## src/rtl/branch_resolver_pkg.sv

```systemverilog
// Shared MIPS definitions for the branch resolver: opcodes, FSM encoding and the
// control-transfer decoder used by both the FSM and the target generator.
package mips_defs;

    localparam int DEFAULT_ADDR_W = 32;

    localparam logic [5:0] OP_RTYPE = 6'b000000;
    localparam logic [5:0] OP_J     = 6'b000010;
    localparam logic [5:0] OP_BEQ   = 6'b000100;
    localparam logic [5:0] OP_BNE   = 6'b000101;
    localparam logic [5:0] FUNCT_JR = 6'b001000;

    // Wide enough for SQUASH_CYCLES up to 4 (counts SQUASH_CYCLES-1 down to 0).
    localparam int SQ_CNT_W = 2;

    typedef enum logic [1:0] {
        IDLE     = 2'd0,
        READ     = 2'd1,
        REDIRECT = 2'd2,
        SQUASH   = 2'd3
    } brState_t;

    typedef enum logic [2:0] {
        BK_NONE = 3'd0,
        BK_BEQ  = 3'd1,
        BK_BNE  = 3'd2,
        BK_J    = 3'd3,
        BK_JR   = 3'd4
    } brKind_t;

    function automatic brKind_t decodeBranch(input logic [31:0] instr);
        brKind_t kind;
        kind = BK_NONE;
        case (instr[31:26])
            OP_BEQ:   kind = BK_BEQ;
            OP_BNE:   kind = BK_BNE;
            OP_J:     kind = BK_J;
            OP_RTYPE: kind = (instr[5:0] == FUNCT_JR) ? BK_JR : BK_NONE;
            default:  kind = BK_NONE;
        endcase
        return kind;
    endfunction

endpackage

```

## src/rtl/branch_resolver_target_calc.sv

```systemverilog
// Combinational redirect target for beq/bne (pc-relative), j (region) and jr (register).
module branch_target_calc
    import mips_defs::*;
#(
    parameter int ADDR_W = DEFAULT_ADDR_W
) (
    input  logic [31:0]       instruction,
    input  logic [ADDR_W-1:0] pc,
    input  logic [31:0]       rsData,
    output logic [ADDR_W-1:0] target
);

    logic [ADDR_W-1:0] pcPlus4;
    logic [31:0]       offset32;
    logic [ADDR_W-1:0] branchOffset;
    logic [ADDR_W-1:0] jumpTarget;

    always_comb begin
        pcPlus4      = pc + ADDR_W'(4);
        offset32     = {{14{instruction[15]}}, instruction[15:0], 2'b00};
        branchOffset = ADDR_W'($signed(offset32));
        // j keeps the top PC region of pc+4 and replaces the low 28 bits.
        jumpTarget   = (pcPlus4 & ~ADDR_W'(32'h0FFF_FFFF)) | ADDR_W'({instruction[25:0], 2'b00});

        target = '0;
        case (decodeBranch(instruction))
            BK_BEQ, BK_BNE: target = pcPlus4 + branchOffset;
            BK_J:           target = jumpTarget;
            BK_JR:          target = ADDR_W'(rsData);
            default:        target = '0;
        endcase
    end

endmodule

```

## src/rtl/branch_resolver.sv

```systemverilog
// Resolves beq/bne/j/jr, issues a one-cycle redirect to nextPC, then squashes
// wrong-path fetches; fetch is stalled whenever the FSM is not IDLE.
module branch_resolver
    import mips_defs::*;
#(
    parameter int SQUASH_CYCLES = 1,
    parameter int ADDR_W        = DEFAULT_ADDR_W
) (
    input  logic              clock,
    input  logic              reset,
    input  logic              instrValid,
    input  logic [31:0]       instruction,
    input  logic [ADDR_W-1:0] pc,
    input  logic [31:0]       rsData,
    input  logic [31:0]       rtData,
    input  logic              regReady,
    output logic              branch,
    output logic [ADDR_W-1:0] branchAddress,
    output logic              squash,
    output logic              stall,
    output brState_t          fsmState
);

    // Handshake: an instruction is accepted when instrValid is high and stall is low;
    // register operands are taken in READ on the first edge where regReady is high.

    brState_t          state;
    brState_t          nextState;
    logic [31:0]       latchedInstr;
    logic [ADDR_W-1:0] latchedPc;
    brKind_t           latchedKind;
    logic [SQ_CNT_W-1:0] sqCount;

    brKind_t           liveKind;
    logic              taken;
    logic [31:0]       calcInstr;
    logic [ADDR_W-1:0] calcPc;
    logic [ADDR_W-1:0] target;

    logic              branchNext;
    logic              squashNext;
    logic              stallNext;
    logic [ADDR_W-1:0] addrNext;

    assign fsmState = state;

    // j resolves straight from the live fetch; reg-based branches use the latched copy.
    always_comb begin
        calcInstr = (state == IDLE) ? instruction : latchedInstr;
        calcPc    = (state == IDLE) ? pc : latchedPc;
    end

    branch_target_calc #(
        .ADDR_W(ADDR_W)
    ) targetCalc (
        .instruction(calcInstr),
        .pc         (calcPc),
        .rsData     (rsData),
        .target     (target)
    );

    always_comb begin
        liveKind = decodeBranch(instruction);
        taken    = 1'b0;
        case (latchedKind)
            BK_BEQ:  taken = (rsData == rtData);
            BK_BNE:  taken = (rsData != rtData);
            BK_JR:   taken = 1'b1;
            default: taken = 1'b0;
        endcase
    end

    always_ff @(posedge clock) begin
        if (reset) begin
            state <= IDLE;
        end else begin
            state <= nextState;
        end
    end

    always_comb begin
        nextState = state;
        case (state)
            IDLE: begin
                if (instrValid) begin
                    case (liveKind)
                        BK_J:                  nextState = REDIRECT;
                        BK_BEQ, BK_BNE, BK_JR: nextState = READ;
                        default:               nextState = IDLE;
                    endcase
                end
            end
            READ: begin
                if (regReady) begin
                    nextState = taken ? REDIRECT : IDLE;
                end
            end
            REDIRECT: nextState = SQUASH;
            SQUASH: begin
                if (sqCount == '0) begin
                    nextState = IDLE;
                end
            end
            default: nextState = IDLE;
        endcase
    end

    // Outputs are registered, so they are computed from the state being entered.
    always_comb begin
        branchNext = (nextState == REDIRECT);
        squashNext = (nextState == SQUASH);
        stallNext  = (nextState != IDLE);
        addrNext   = (nextState == REDIRECT) ? target : branchAddress;
    end

    always_ff @(posedge clock) begin
        if (reset) begin
            branch        <= 1'b0;
            branchAddress <= '0;
            squash        <= 1'b0;
            stall         <= 1'b0;
            sqCount       <= '0;
            latchedInstr  <= '0;
            latchedPc     <= '0;
            latchedKind   <= BK_NONE;
        end else begin
            branch        <= branchNext;
            branchAddress <= addrNext;
            squash        <= squashNext;
            stall         <= stallNext;

            if (state == IDLE && instrValid) begin
                latchedInstr <= instruction;
                latchedPc    <= pc;
                latchedKind  <= liveKind;
            end

            if (state == REDIRECT) begin
                sqCount <= SQ_CNT_W'(SQUASH_CYCLES - 1);
            end else if (state == SQUASH && sqCount != '0) begin
                sqCount <= sqCount - SQ_CNT_W'(1);
            end
        end
    end

endmodule

```

## config.mk

```make
export PLATFORM = ihp-sg13g2
export DESIGN_NAME = branch_resolver
export DESIGN_NICKNAME = d
export VERILOG_FILES = /design/src/rtl/branch_resolver_pkg.sv /design/src/rtl/branch_resolver_target_calc.sv /design/src/rtl/branch_resolver.sv
export SDC_FILE = /design/constraint.sdc
export NUM_CORES = 1
export LEC_CHECK = 0
export ABC_AREA = 1
export BUFFER_PORTS_ARGS = -buffer_cell sg13g2_buf_2
export CAP_MARGIN = 20
export CORE_MARGIN = 20
export CORE_UTILIZATION = 45
export CTS_CLUSTER_SIZE = 5
export DETAILED_ROUTE_END_ITERATION = 6
export GPL_TIMING_DRIVEN = 0
export PLACE_DENSITY_LB_ADDON = 0.25
export SYNTH_ARGS = -nofsm -noshare
export SYNTH_HDL_FRONTEND = slang
export SYNTH_SLANG_ARGS = --single-unit
```

## constraint.sdc

```tcl
create_clock -name clock -period 4.4 [get_ports clock]
set_input_delay 0.22 -clock clock [delete_from_list [all_inputs] [get_ports clock]]
set_output_delay 0.22 -clock clock [all_outputs]
set_load 0.01 [all_outputs]
```

# == Word-level counts from Yosys, hierarchy flattened ==
# Cells that the tools add are included.
# Widths: inputs -> output; s select.
# word_totals
regBits,106
latch_bits,0
ramBits,0
mem_bits_ro,0
in_bits,132
n_memories,0
# classes
n_addsub,3
n_mul,0
n_div,0
magnitude_cmp,0
eq_ne,26
shifts,0
mux,14
n_bitwise,1
reduce_logical,11
# op_table
op,count
$pmux 32 s3,1
$mux 32,2
$add 32x3->32 const B,1
$add 32x32->32,1
$eq 32x32->1,1
$ne 32x32->1,1
$or 32x28->32,1
$eq 6x3->1 const B,4
$pmux 3 s4,2
$eq 3x2->1 const B,5
$eq 6x2->1 const B,2
$eq 6x4->1 const B,2
$logic_not 6->1,2
$eq 3x1->1 const B,3
$eq 3x3->1 const B,3
$eq 2x2->1 const B,4
$mux 2,4
$pmux 2 s4,1
$mux 3,2
$logic_not 2->1,2
$pmux 2 s2,1
$reduce_bool 2->1,2
$reduce_or 2->1,2
$pmux 1 s3,1
4 further kinds,5

# == Depth between registers and ports, before layout ==
# Gate-level depths: netlist of run 1.
# logic_depth
word_depth,9
ltp_mapped,38
depth_no_buf,35

# == By module ==
# Synthesis of run 1 repeated with hierarchy kept, for this count alone.
# hier_totals
hier_cells,1181
area_unflattened_um2,14690.2
# modules_own_cells
module,n_inst,cells_per_inst,area_each_um2,seq_area_each_um2
branch_resolver,1,761,10842.9,5192.8
branch_target_calc,1,420,3847.3,0.0

# == Worst setup path before layout of run 1 ==
# OpenSTA, ideal clock, no wires.
# synth_path
path_kind,reg-to-reg
startpoint,"register state[1], in the netlist fsmState[1]"
endpoint,register branchAddress[31]
setup_time_ps,124
t_arrival_ps,3076
t_required_ps,4276
path_slack_ps,1200
path_stages_with_launch,30
n_path_buf,3
period_less_slack_ps,3200
cell_sequence,dfrbpq_1 buf_8 nor2_2 buf_8 o21ai_1 nand3_1 nor2_2 nand3_1 nand2b_2 nor2_2 inv_1 or3_1 buf_2 nor3_2 nand4_1 nand2b_1 nor2_2 nand3b_1 xnor2_1 xnor2_1 inv_1 nor3_1 nor2_2 nand2_2 nand3_1 nand3_1 nand2_2 nand3_1 nand3_1 a21oi_1
# synth_between
elab_chain_cells,8
elab_cells_between_ends,27
cone_classes,add/sub: 2; eq/ne: 12; mux: 9; bitwise: 1; reduce/logical: 3
# synth_lines
item,line_no,text
start: declaration,branch_resolver.sv:27,brState_t state;
start signal: assignment,branch_resolver.sv:77,state <= nextState;
"parallel branches: the longest is 8 deep, another holds $add 32x3->32",-,
end signal: assignment,branch_resolver.sv:128,branchAddress <= addrNext;
end: declaration,branch_resolver.sv:18,"output logic [ADDR_W-1:0] branchAddress,"
# Several ways; the timed one is not identified.
# A chain may end at the register's enable or synchronous reset.

# == Worst setup path after layout of run 1 ==
# layout_path
startpoint,"register state[1], in the netlist fsmState[1]"
endpoint,register branchAddress[23]
# The elaborated chain is that of the path after synthesis.

==> results_dict.tcl, run 1 <==
set metrics [dict create \
    synth_compound_area_share_pct 24.17 \
    finalPower_w 0.002570 \
    holdPathEnd "latchedInstr[26]" \
    worst_pin_slew_ns 0.4681 \
    ys.warnings.count 1 \
    clk_latency_ns 0.30 \
    hold_viol_final 0 \
    cpPeakStageDelay_ns 0.22 \
    taps 0 \
    core_area_mm2 0.02939 \
    stdcell_count 1412 \
    ir_drop_v 0.004803 \
    firstDrtPassIters 5 \
    start_util_pct 45.85 \
    gr-total-overflow 0 \
    skew_ns 0.006826 \
    setup_viol 0 \
    failed_checks "fanout limit" \
    crit_arrival_ns 4.32 \
    via_per_inst 5.865 \
    drive_gt1_share_pct 16.64 \
    cts.clk_slew.worst_paths_ns 0.03 \
    synthSimpleGateAreaFrac_pct 21.52 \
    crit_path_end_kind "flip-flop" \
    hold_class "in2reg" \
    root_buffer "buf_8" \
    hold_depth 2 \
    ys_ff_latch 106 \
    wl_metal3_um 16850 \
    min-delay-start "reset" \
    syn_inst 1034 \
    placedCellCount 1363 \
    synth_area_mm2 0.01348 \
    grt_max_degree 17 \
    start_kind "flip-flop" \
    die-area_mm2 0.04539 \
    wl_metal2_um 19090 \
    synth_comb_area_leader "compound AO/OA/AOI/OAI gates" \
    power_density_mw_per_mm2 148.3 \
    grt_pass1_vias 8050 \
    finalWirelength_um 38560 \
    syn_avg_cell_area_um2 13.03 \
    status "finished, violations left" \
    synth_cell_type_count 32 \
    leakage_nw 833.1 \
    drcViolationCount 0 \
    drt-initial-drc-count 479 \
    r2r_end "branchAddress[23]" \
    synthMuxAreaShare_pct 0 \
    relSlewSlack_pct 81.33 \
    numPortBuffers 166 \
    cp_max_fo 8 \
    final.min_clock_period_ns 4.141 \
    crit_top_cell "buf_4" \
    grt_antenna_before_repair 0 \
    reg2reg_depth 33 \
    synthFlopType "dfrbpq_1" \
    tns_ns 0 \
    reg2reg_from "fsmState[1]" \
    placed_cell_area_mm2 0.01616 \
    routed.top_layer "Metal5" \
    final.period_utilization_pct 94.12 \
    seq_area_frac_synth_pct 38.54 \
    wl_metal4_um 2534 \
    grt_pass1_wl_um 56210 \
    die_x_um 213.1 \
    row_count 45 \
    drv_slew 0 \
    slowest_stage "nand2_1" \
    clock.fmax_ghz 0.2415 \
    track_usage_pct 11.17 \
    io_pins 169 \
    path_buf_inv 26 \
    cts-htree-levels 4 \
    cts_buffers 17 \
    avgRoutedWirePerCell_um 27.31 \
    maxCapViolCount 0 \
    ant_nets 0 \
    synthToLayoutAreaGrowth_pct 28.54 \
    drv_fanout 1 \
    critPathKind "reg2reg" \
    finalNetCount 1540 \
    dr_total_vias 8281 \
    gp_congestion 0.5287 \
    rrSetupSlack_ns 0.26 \
    holdWs_ns 0.09530 \
    worstPathRequired_ns 4.57 \
    cts.path.max_buffers 2 \
    fin_area_mm2 0.01732 \
    antennaDiodeCount 0 \
    die_h_um 213.1 \
    numClockSinks 106 \
    path_delay_family "buffers and inverters" \
    cts_tree "done" \
    dpl.hpwl_um 32290 \
    synth_xor_area_share_pct 7.217 \
]
stage by stage:
step | utilization [%] | setup slack (ns)
6_report | 58.93 | 0.2589
4_1_cts | 58.38 | 0.01679
5_1_grt | 58.93 | -0.04257
3_5_place_dp | 54.99 | -1.468
2_1_floorplan | - | 1.200
3_3_place_gp | 53.56 | 0.3548
synthesized netlist by cell type (2+ instances only):
library cell  count  share of area, %
a21o_1            5              0.47
a21oi_1         180                12
a221oi_1         27               2.9
a22oi_1           4              0.32
and2_1            9              0.61
and4_1            2              0.22
buf_1            50               2.7
buf_2             7              0.47
buf_8             2              0.35
dfrbpq_1        106                39
inv_1           121               4.9
nand2_1          90               4.8
nand2_2           5              0.40
nand2b_1         17               1.1
nand2b_2          2              0.22
nand3_1          42               2.8
nand3b_1         18               1.7
nand4_1           7              0.57
nor2_1           98               5.3
nor2_2            7              0.57
nor2b_1          21               1.4
nor3_1            5              0.34
nor4_1           11              0.89
o21ai_1         124               8.3
or2_1             2              0.13
xnor2_1          34               3.7
xor2_1           33               3.6
area by class of cell:
cell class	count	area, µm²
clock inverters	6	32.66
tie cells	106	769.3
multi-input cells	746	7129
fillers	1699	12070
repair buffers	250	2268
plain buffers	60	513.5
inverters	121	667.7
clock buffers	17	749.3
flip-flops and latches	106	5193
state kept, by name, indices dropped and copies added (netlist names):
name	cells
branchAddress	32
branch	1
squash	1
stall	1
fsmState	2
latchedPc	32
sqCount	2
latchedKind	3
latchedInstr	32
logic make-up after synthesis:
family,count (synthesis)
compound gates,340
xor+xnor,67
flops,106
buf+inv,181
other cells,1
simple gates,339
cell usage in the layout, fill, tap and decap left out, types with 4 or more instances in the layout:
cell and instances:
a21oi_1 180, buf_2 176, inv_1 124, o21ai_1 124, buf_1 111, dfrbpq_1 106, tiehi 106, nor2_1 98
nand2_1 90, nand3_1 42, xnor2_1 34, xor2_1 33, a221oi_1 27, nor2b_1 21, buf_4 18, nand3b_1 18
nand2b_1 17, buf_16 16, nor4_1 11, and2_1 9, nor2_2 7, nand4_1 7, buf_8 6, nor3_1 5
a21o_1 5, nand2_2 5, a22oi_1 4
layer usage:
metal / track usage [%] / vias to the layer above
Metal1: - / 4218
Metal2: 27.51 / 3757
Metal3: 17.77 / 298
Metal4: 0.5708 / 8
Metal5: 0 / -
power by group:
part | switching, W | internal, W
clock | 0.000295 | 0.000549
combinational | 0.000216 | 0.000138
sequential | 0.0000126 | 0.00136
how the worst max path moves through the flow:
stage / depth (start not counted) / to / slack, ns / from
global placement: 23 / branchAddress[23] / 0.35 / fsmState[1]
floorplan: 29 / branchAddress[31] / 1.20 / fsmState[1]
detailed placement: 38 / branchAddress[23] / -1.47 / fsmState[1]
CTS: 38 / branchAddress[15] / 0.02 / fsmState[1]
finish: 33 / branchAddress[23] / 0.26 / fsmState[1]
global route: 39 / branchAddress[31] / -0.04 / fsmState[1]
what timing repair did:
item / in CTS / in global routing
endpoints found under the setup margin: 74 / 34
resized for setup: 32 / 15
pin swaps: 1 / 8
hold buffers: 0 / 0
setup buffers: 16 / 11
gates cloned: 0 / 0
(Power assumes the default switching activity.)
==> inputs of run 2 (changes only) <==
--- a/config.mk
+++ b/config.mk
@@ -5,15 +5,15 @@
 export SDC_FILE = /design/constraint.sdc
 export NUM_CORES = 1
 export LEC_CHECK = 0
-export ABC_AREA = 1
 export BUFFER_PORTS_ARGS = -buffer_cell sg13g2_buf_2
 export CAP_MARGIN = 20
 export CORE_MARGIN = 20
-export CORE_UTILIZATION = 45
+export CORE_UTILIZATION = 59
 export CTS_CLUSTER_SIZE = 5
 export DETAILED_ROUTE_END_ITERATION = 6
 export GPL_TIMING_DRIVEN = 0
 export PLACE_DENSITY_LB_ADDON = 0.25
 export SYNTH_ARGS = -nofsm -noshare
 export SYNTH_HDL_FRONTEND = slang
+export SYNTH_HIERARCHICAL = 1
 export SYNTH_SLANG_ARGS = --single-unit
==> results_dict.tcl, run 2 <==
set metrics [dict create \
    synth_area_mm2 0.01732 \
    ys_ff_latch 106 \
    root_buffer "buf_8" \
    leakage_nw 588.2 \
    largestRegisters "branchAddress (32), latchedInstr (32), latchedPc (32)" \
    numClockSinks 106 \
    failed_checks "fanout limit" \
    drcViolationCount 0 \
    relSlewSlack_pct 71.08 \
    track_usage_pct 13.91 \
    worst_pin_slew_ns 0.7252 \
    cp_max_fo 8 \
    cpPeakStageDelay_ns 0.27 \
    power_density_mw_per_mm2 126.6 \
    final_common_cell "nand2_1" \
    start_util_pct 60.93 \
    grt_setup_unrepaired "false" \
    row_count 44 \
    min-delay-start "pc[25]" \
    maxCapViolCount 0 \
    synth_area_leaders "dfrbpq_1 (30%), mux2_1 (11%), nand2_1 (7.6%)" \
    synthMostInstantiatedCell "nand2_1" \
    finalWirelength_um 47030 \
    grt_pass1_vias 10300 \
    synth_cell_type_count 41 \
    path_delay_family "buffers and inverters" \
    gp_congestion 0.5979 \
    startpoint "fsmState[0]" \
    synthFlopType "dfrbpq_1" \
    die_h_um 211.3 \
    hold_viol_final 0 \
    slowest_stage "or4_1" \
    fin_util_pct 74.05 \
    grt_antenna_before_repair 0 \
    drv_slew 0 \
    numPortBuffers 167 \
    via_per_inst 6.365 \
    synthToLayoutAreaGrowth_pct 21.53 \
    seq_area_frac_synth_pct 29.99 \
    ys_top_cells_by_count "nand2_1 (181), a21oi_1 (114), dfrbpq_1 (106), mux2_1 (105), buf_1 (83)" \
    ant_nets 0 \
    taps 0 \
    cts.path.max_buffers 2 \
    stdcell_count 1640 \
    hold_class "in2reg" \
    final.min_clock_period_ns 4.119 \
    finalNetCount 1768 \
    final_cell_mix "nand2_1 (181), buf_2 (176), buf_1 (165)" \
    ys.warnings.count 4 \
    critPathKind "reg2reg" \
    die-area_mm2 0.04466 \
    reg2reg_from "fsmState[0]" \
    ir_drop_v 0.003254 \
    firstDrtPassIters 5 \
    synth_largest_area_cell "dfrbpq_1" \
    tns_ns 0 \
    worstPathRequired_ns 4.59 \
    grt_pass1_wl_um 71700 \
    crit_path_end_kind "flip-flop" \
    drive_gt1_share_pct 14.63 \
    dr_total_vias 10440 \
    num-fill-cells 1351 \
    io_pins 169 \
    crit_arrival_ns 4.31 \
    skew_ns 0.01210 \
    status "finished, violations left" \
    dpl.hpwl_um 39150 \
    crit_path_cell_trace "buf_8 -> nor2_1 -> buf_1 -> buf_2 -> buf_1 -> buf_2 -> mux2_1 -> buf_8 -> buf_1 -> and2_1 -> buf_4 -> buf_1 -> nand3_1 -> nor2_2 -> buf_1 -> nor3_1 -> or4_1 -> a221oi_1 -> o21ai_1 -> a221oi_1 -> xnor2_1 -> o21ai_1 -> nor2b_1 -> mux2_1" \
    clk_latency_ns 0.31 \
    antennaDiodeCount 0 \
    syn_inst 1256 \
    cts.clk_slew.worst_paths_ns 0.03 \
    grt_max_degree 17 \
    cts_tree "done" \
    start_kind "flip-flop" \
    cts_hold_buf 0 \
    path_buf_inv 10 \
    clock.fmax_ghz 0.2428 \
    die_x_um 211.3 \
    gr-total-overflow 0 \
    cts_buffers 17 \
    drt-initial-drc-count 839 \
    cts-htree-levels 4 \
    core_area_mm2 0.02842 \
    syn_avg_cell_area_um2 13.79 \
    final.period_utilization_pct 93.61 \
    synth_top_cell_area_share_pct 29.99 \
    setup_viol 0 \
    drv_fanout 1 \
    avgRoutedWirePerCell_um 28.68 \
    placedCellCount 1613 \
    finalPower_w 0.002665 \
    crit_top_cell "buf_1" \
]
[run 2: cell families (layout without fill, tap and decap cells)]
| kind of cell | after synthesis | after routing | synth area share [%] |
|---|---|---|---|
| simple gates | 528 | 528 | 26.88 |
| compound gates | 274 | 274 | 16.15 |
| buf+inv | 150 | 429 | 8.194 |
| mux | 106 | 106 | 11.12 |
| flops | 106 | 106 | 29.99 |
| xor+xnor | 91 | 91 | 7.629 |
| other cells | 1 | 106 | 0.04192 |
[run 2: tightest hold or removal path, delay by kind of cell]
kind | cells | cell delay (ns)
buffers and inverters | 1 | 0.06
AND/OR/NAND/NOR | 1 | 0.03
AO/OA/AOI/OAI | 1 | 0.05
[run 2: final cells by class]
class / count / area, µm² / area share, %
Tie cell: 106 / 769.3 / 3.655
Clock buffer: 17 / 749.3 / 3.561
Clock inverter: 6 / 32.66 / 0.1552
Inverter: 35 / 192.3 / 0.9139
Multi-Input combinational cell: 999 / 10700 / 50.86
Buffer: 115 / 1227 / 5.828
Sequential cell: 106 / 5193 / 24.67
Timing Repair Buffer: 256 / 2179 / 10.35
[run 2: layer usage]
layer	track usage (%)	routed length [µm]	vias to the layer above
Metal1	-	-	5122
Metal3	23.52	22500	537
Metal2	32.55	21160	4760
Metal5	0.1401	203	-
Metal4	0.4057	3173	20
[run 2: final timing paths]
path / endpoint / slack, ns / cells after the start
setup / recovery: branchAddress[24] / 0.28 / 24
hold reg to reg: latchedPc[21] / 0.30 / 2
hold / removal: latchedPc[25] / 0.09 / 3
setup reg to reg: branchAddress[24] / 0.28 / 24
[run 2: repair_timing]
action | 4_1_cts | 5_1_grt
setup endpoints to repair | 1 | 13
pin swaps | 0 | 3
gates resized for setup | 1 | 7
setup buffers | 0 | 4
[run 2: per-stage QoR]
step	setup slack [ns]	hold WS, ns	cell area (µm²)
after floorplan	1.418	0.2773	18080
after global placement	0.7984	0.2853	19590
after detailed placement	0.008087	0.2890	20210
after CTS	0.01337	0.06852	20990
after global routing	0.04946	0.04842	21050
final	0.2813	0.09156	21050
[run 2: power breakdown]
group / switching [W] / internal, W
Clock: 0.000299 / 0.000549
Sequential: 0.00000984 / 0.00134
Combinational: 0.000273 / 0.000191
==> inputs of run 3 (changes only) <==
--- a/config.mk
+++ b/config.mk
@@ -5,10 +5,11 @@
 export SDC_FILE = /design/constraint.sdc
 export NUM_CORES = 1
 export LEC_CHECK = 0
+export ABC_AREA = 1
 export BUFFER_PORTS_ARGS = -buffer_cell sg13g2_buf_2
 export CAP_MARGIN = 20
 export CORE_MARGIN = 20
-export CORE_UTILIZATION = 59
+export CORE_UTILIZATION = 58
 export CTS_CLUSTER_SIZE = 5
 export DETAILED_ROUTE_END_ITERATION = 6
 export GPL_TIMING_DRIVEN = 0
==> results_dict.tcl, run 3 <==
set metrics [dict create \
    status "finished, violations left" \
    failed_checks "fanout limit" \
    ys.warnings.count 4 \
    finalNetCount 1683 \
    grt_pass1_wl_um 55600 \
    final_common_cell "nand2_1" \
    holdWs_ns 0.1214 \
    crit_path_end_kind "flip-flop" \
    drv_slew 0 \
    taps 0 \
    ys_top_cells_by_count "nand2_1 (197), o21ai_1 (164), inv_1 (157), dfrbpq_1 (106), a21oi_1 (100)" \
    core_area_mm2 0.02462 \
    crit_arrival_ns 4.24 \
    synth_largest_area_cell "dfrbpq_1" \
    fin_util_pct 74.59 \
    synthFlopType "dfrbpq_1" \
    cts.path.max_buffers 2 \
    synthMuxAreaShare_pct 0 \
    drv_fanout 1 \
    gr-total-overflow 0 \
    seq_area_frac_synth_pct 35.35 \
    ys_ff_latch 106 \
    grt_max_degree 17 \
    worstPathRequired_ns 4.59 \
    final.period_utilization_pct 92.06 \
    multiInputGateArea_mm2 0.007982 \
    finalWirelength_um 37570 \
    grt_antenna_before_repair 0 \
    synthMostInstantiatedCell "nand2_1" \
    syn_inst 1181 \
    register_area_mm2 0.005193 \
    cts-htree-levels 4 \
    final.min_clock_period_ns 4.051 \
    leakage_nw 493.3 \
    firstDrtPassIters 5 \
    dr_total_vias 8919 \
    place_ws_ns 0.004857 \
    relSlewSlack_pct 86.03 \
    synth_xor_area_share_pct 7.411 \
    antennaDiodeCount 0 \
    largestRegisters "branchAddress (32), latchedInstr (32), latchedPc (32)" \
    root_buffer "buf_8" \
    io_pins 169 \
    finalPower_w 0.002580 \
    synthSimpleGateAreaFrac_pct 28.43 \
    via_per_inst 5.736 \
    cts_buffers 17 \
    cts_hold_buf 0 \
    row_count 41 \
    setup_viol 0 \
    crit_top_cell "nand2_2" \
    avgRoutedWirePerCell_um 24.16 \
    grt_pass1_vias 8483 \
    slowest_stage "dfrbpq_1" \
    start_util_pct 59.66 \
    skew_ns 0.005057 \
    cts_tree "done" \
    hold_class "in2reg" \
    synth_compound_area_share_pct 18.38 \
    maxCapViolCount 0 \
    start_kind "flip-flop" \
    synth_area_mm2 0.01469 \
    power_density_mw_per_mm2 140.5 \
    num-fill-cells 1253 \
    dpl.hpwl_um 31470 \
    synth_comb_area_leader "simple AND/OR/NAND/NOR gates" \
    drive_gt1_share_pct 18.14 \
    syn_avg_cell_area_um2 12.44 \
    cpPeakStageDelay_ns 0.18 \
    synthToLayoutAreaGrowth_pct 25.02 \
    synth_cell_type_count 33 \
    ir_drop_v 0.005910 \
    drcViolationCount 0 \
    drt-initial-drc-count 544 \
    fin_ws_ns 0.3492 \
    die-area_mm2 0.03966 \
    die_x_um 199.2 \
    hold_viol_final 0 \
    numClockSinks 106 \
    clock.fmax_ghz 0.2469 \
    stdcell_count 1555 \
    worst_pin_slew_ns 0.3503 \
    cp_max_fo 8 \
    die_h_um 199.2 \
    gp_congestion 0.5269 \
    clk_latency_ns 0.31 \
    final_cell_mix "nand2_1 (197), buf_2 (179), o21ai_1 (164)" \
    numPortBuffers 167 \
    critPathKind "reg2reg" \
    track_usage_pct 12.44 \
    synth_area_leaders "dfrbpq_1 (35%), o21ai_1 (10%), nand2_1 (9.7%)" \
    placedCellCount 1509 \
    ant_nets 0 \
    synth_top_cell_area_share_pct 35.35 \
    cts.clk_slew.worst_paths_ns 0.03 \
]
run 3: path summary, 6_finish.rpt:
path,start,endpoint,slack (ns),depth (start not counted)
worst max-delay path,fsmState[0],branchAddress[31],0.35,46
worst min-delay path,instruction[7],latchedInstr[7],0.12,3
worst max register to register,fsmState[0],branchAddress[31],0.35,46
worst min register to register,sqCount[1],sqCount[1],0.28,2
run 3: metal layers:
layer	vias up	global-route usage, %	wire length, µm
Metal1	4510	-	-
Metal2	3982	30.87	18370
Metal3	412	19.70	16470
Metal4	15	0.4966	2636
Metal5	-	0	97
run 3: worst max-delay path: cells and delay by family, from the launching register on:
family | cells | cell delay (ns)
AND/OR/NAND/NOR | 35 | 2.64
buffers and inverters | 9 | 0.91
flip-flops | 1 | 0.18
XOR/XNOR | 1 | 0.15
AO/OA/AOI/OAI | 1 | 0.05
run 3: logic make-up after synthesis:
| kind of cell | after synthesis |
|---|---|
| AO/OA/AOI/OAI | 292 |
| XOR/XNOR | 75 |
| buffers and inverters | 225 |
| flip-flops | 106 |
| other | 1 |
| AND/OR/NAND/NOR | 482 |
run 3: timing repair:
item                       in CTS  in global routing
gates resized for setup         1                  8
setup buffers                   0                 21
setup endpoints to repair       3                  9
pin swaps                       1                 11
run 3: stage by stage:
| stage | area, µm² | TNS [ns] |
|---|---|---|
| finish | 18370 | 0 |
| global route | 18370 | -0.1003 |
| CTS | 18160 | 0 |
| detailed placement | 17370 | 0 |
| global placement | 16970 | 0 |
| floorplan | 15450 | 0 |
run 3: layout make-up:
class | count | area share, %
Tie cell | 106 | 4.188
Timing Repair Buffer | 247 | 11.57
Inverter | 161 | 4.890
Buffer | 63 | 3.369
Multi-Input combinational cell | 849 | 43.46
Sequential cell | 106 | 28.27
Clock buffer | 17 | 4.080
Clock inverter | 6 | 0.1778
run 3: report_power, final:
group / total [W] / switching (W) / internal, W
Sequential: 0.00136 / 0.00000733 / 0.00136
Combinational: 0.000376 / 0.000232 / 0.000144
Clock: 0.000840 / 0.000291 / 0.000549
Total: 0.00258 / 0.000530 / 0.00205
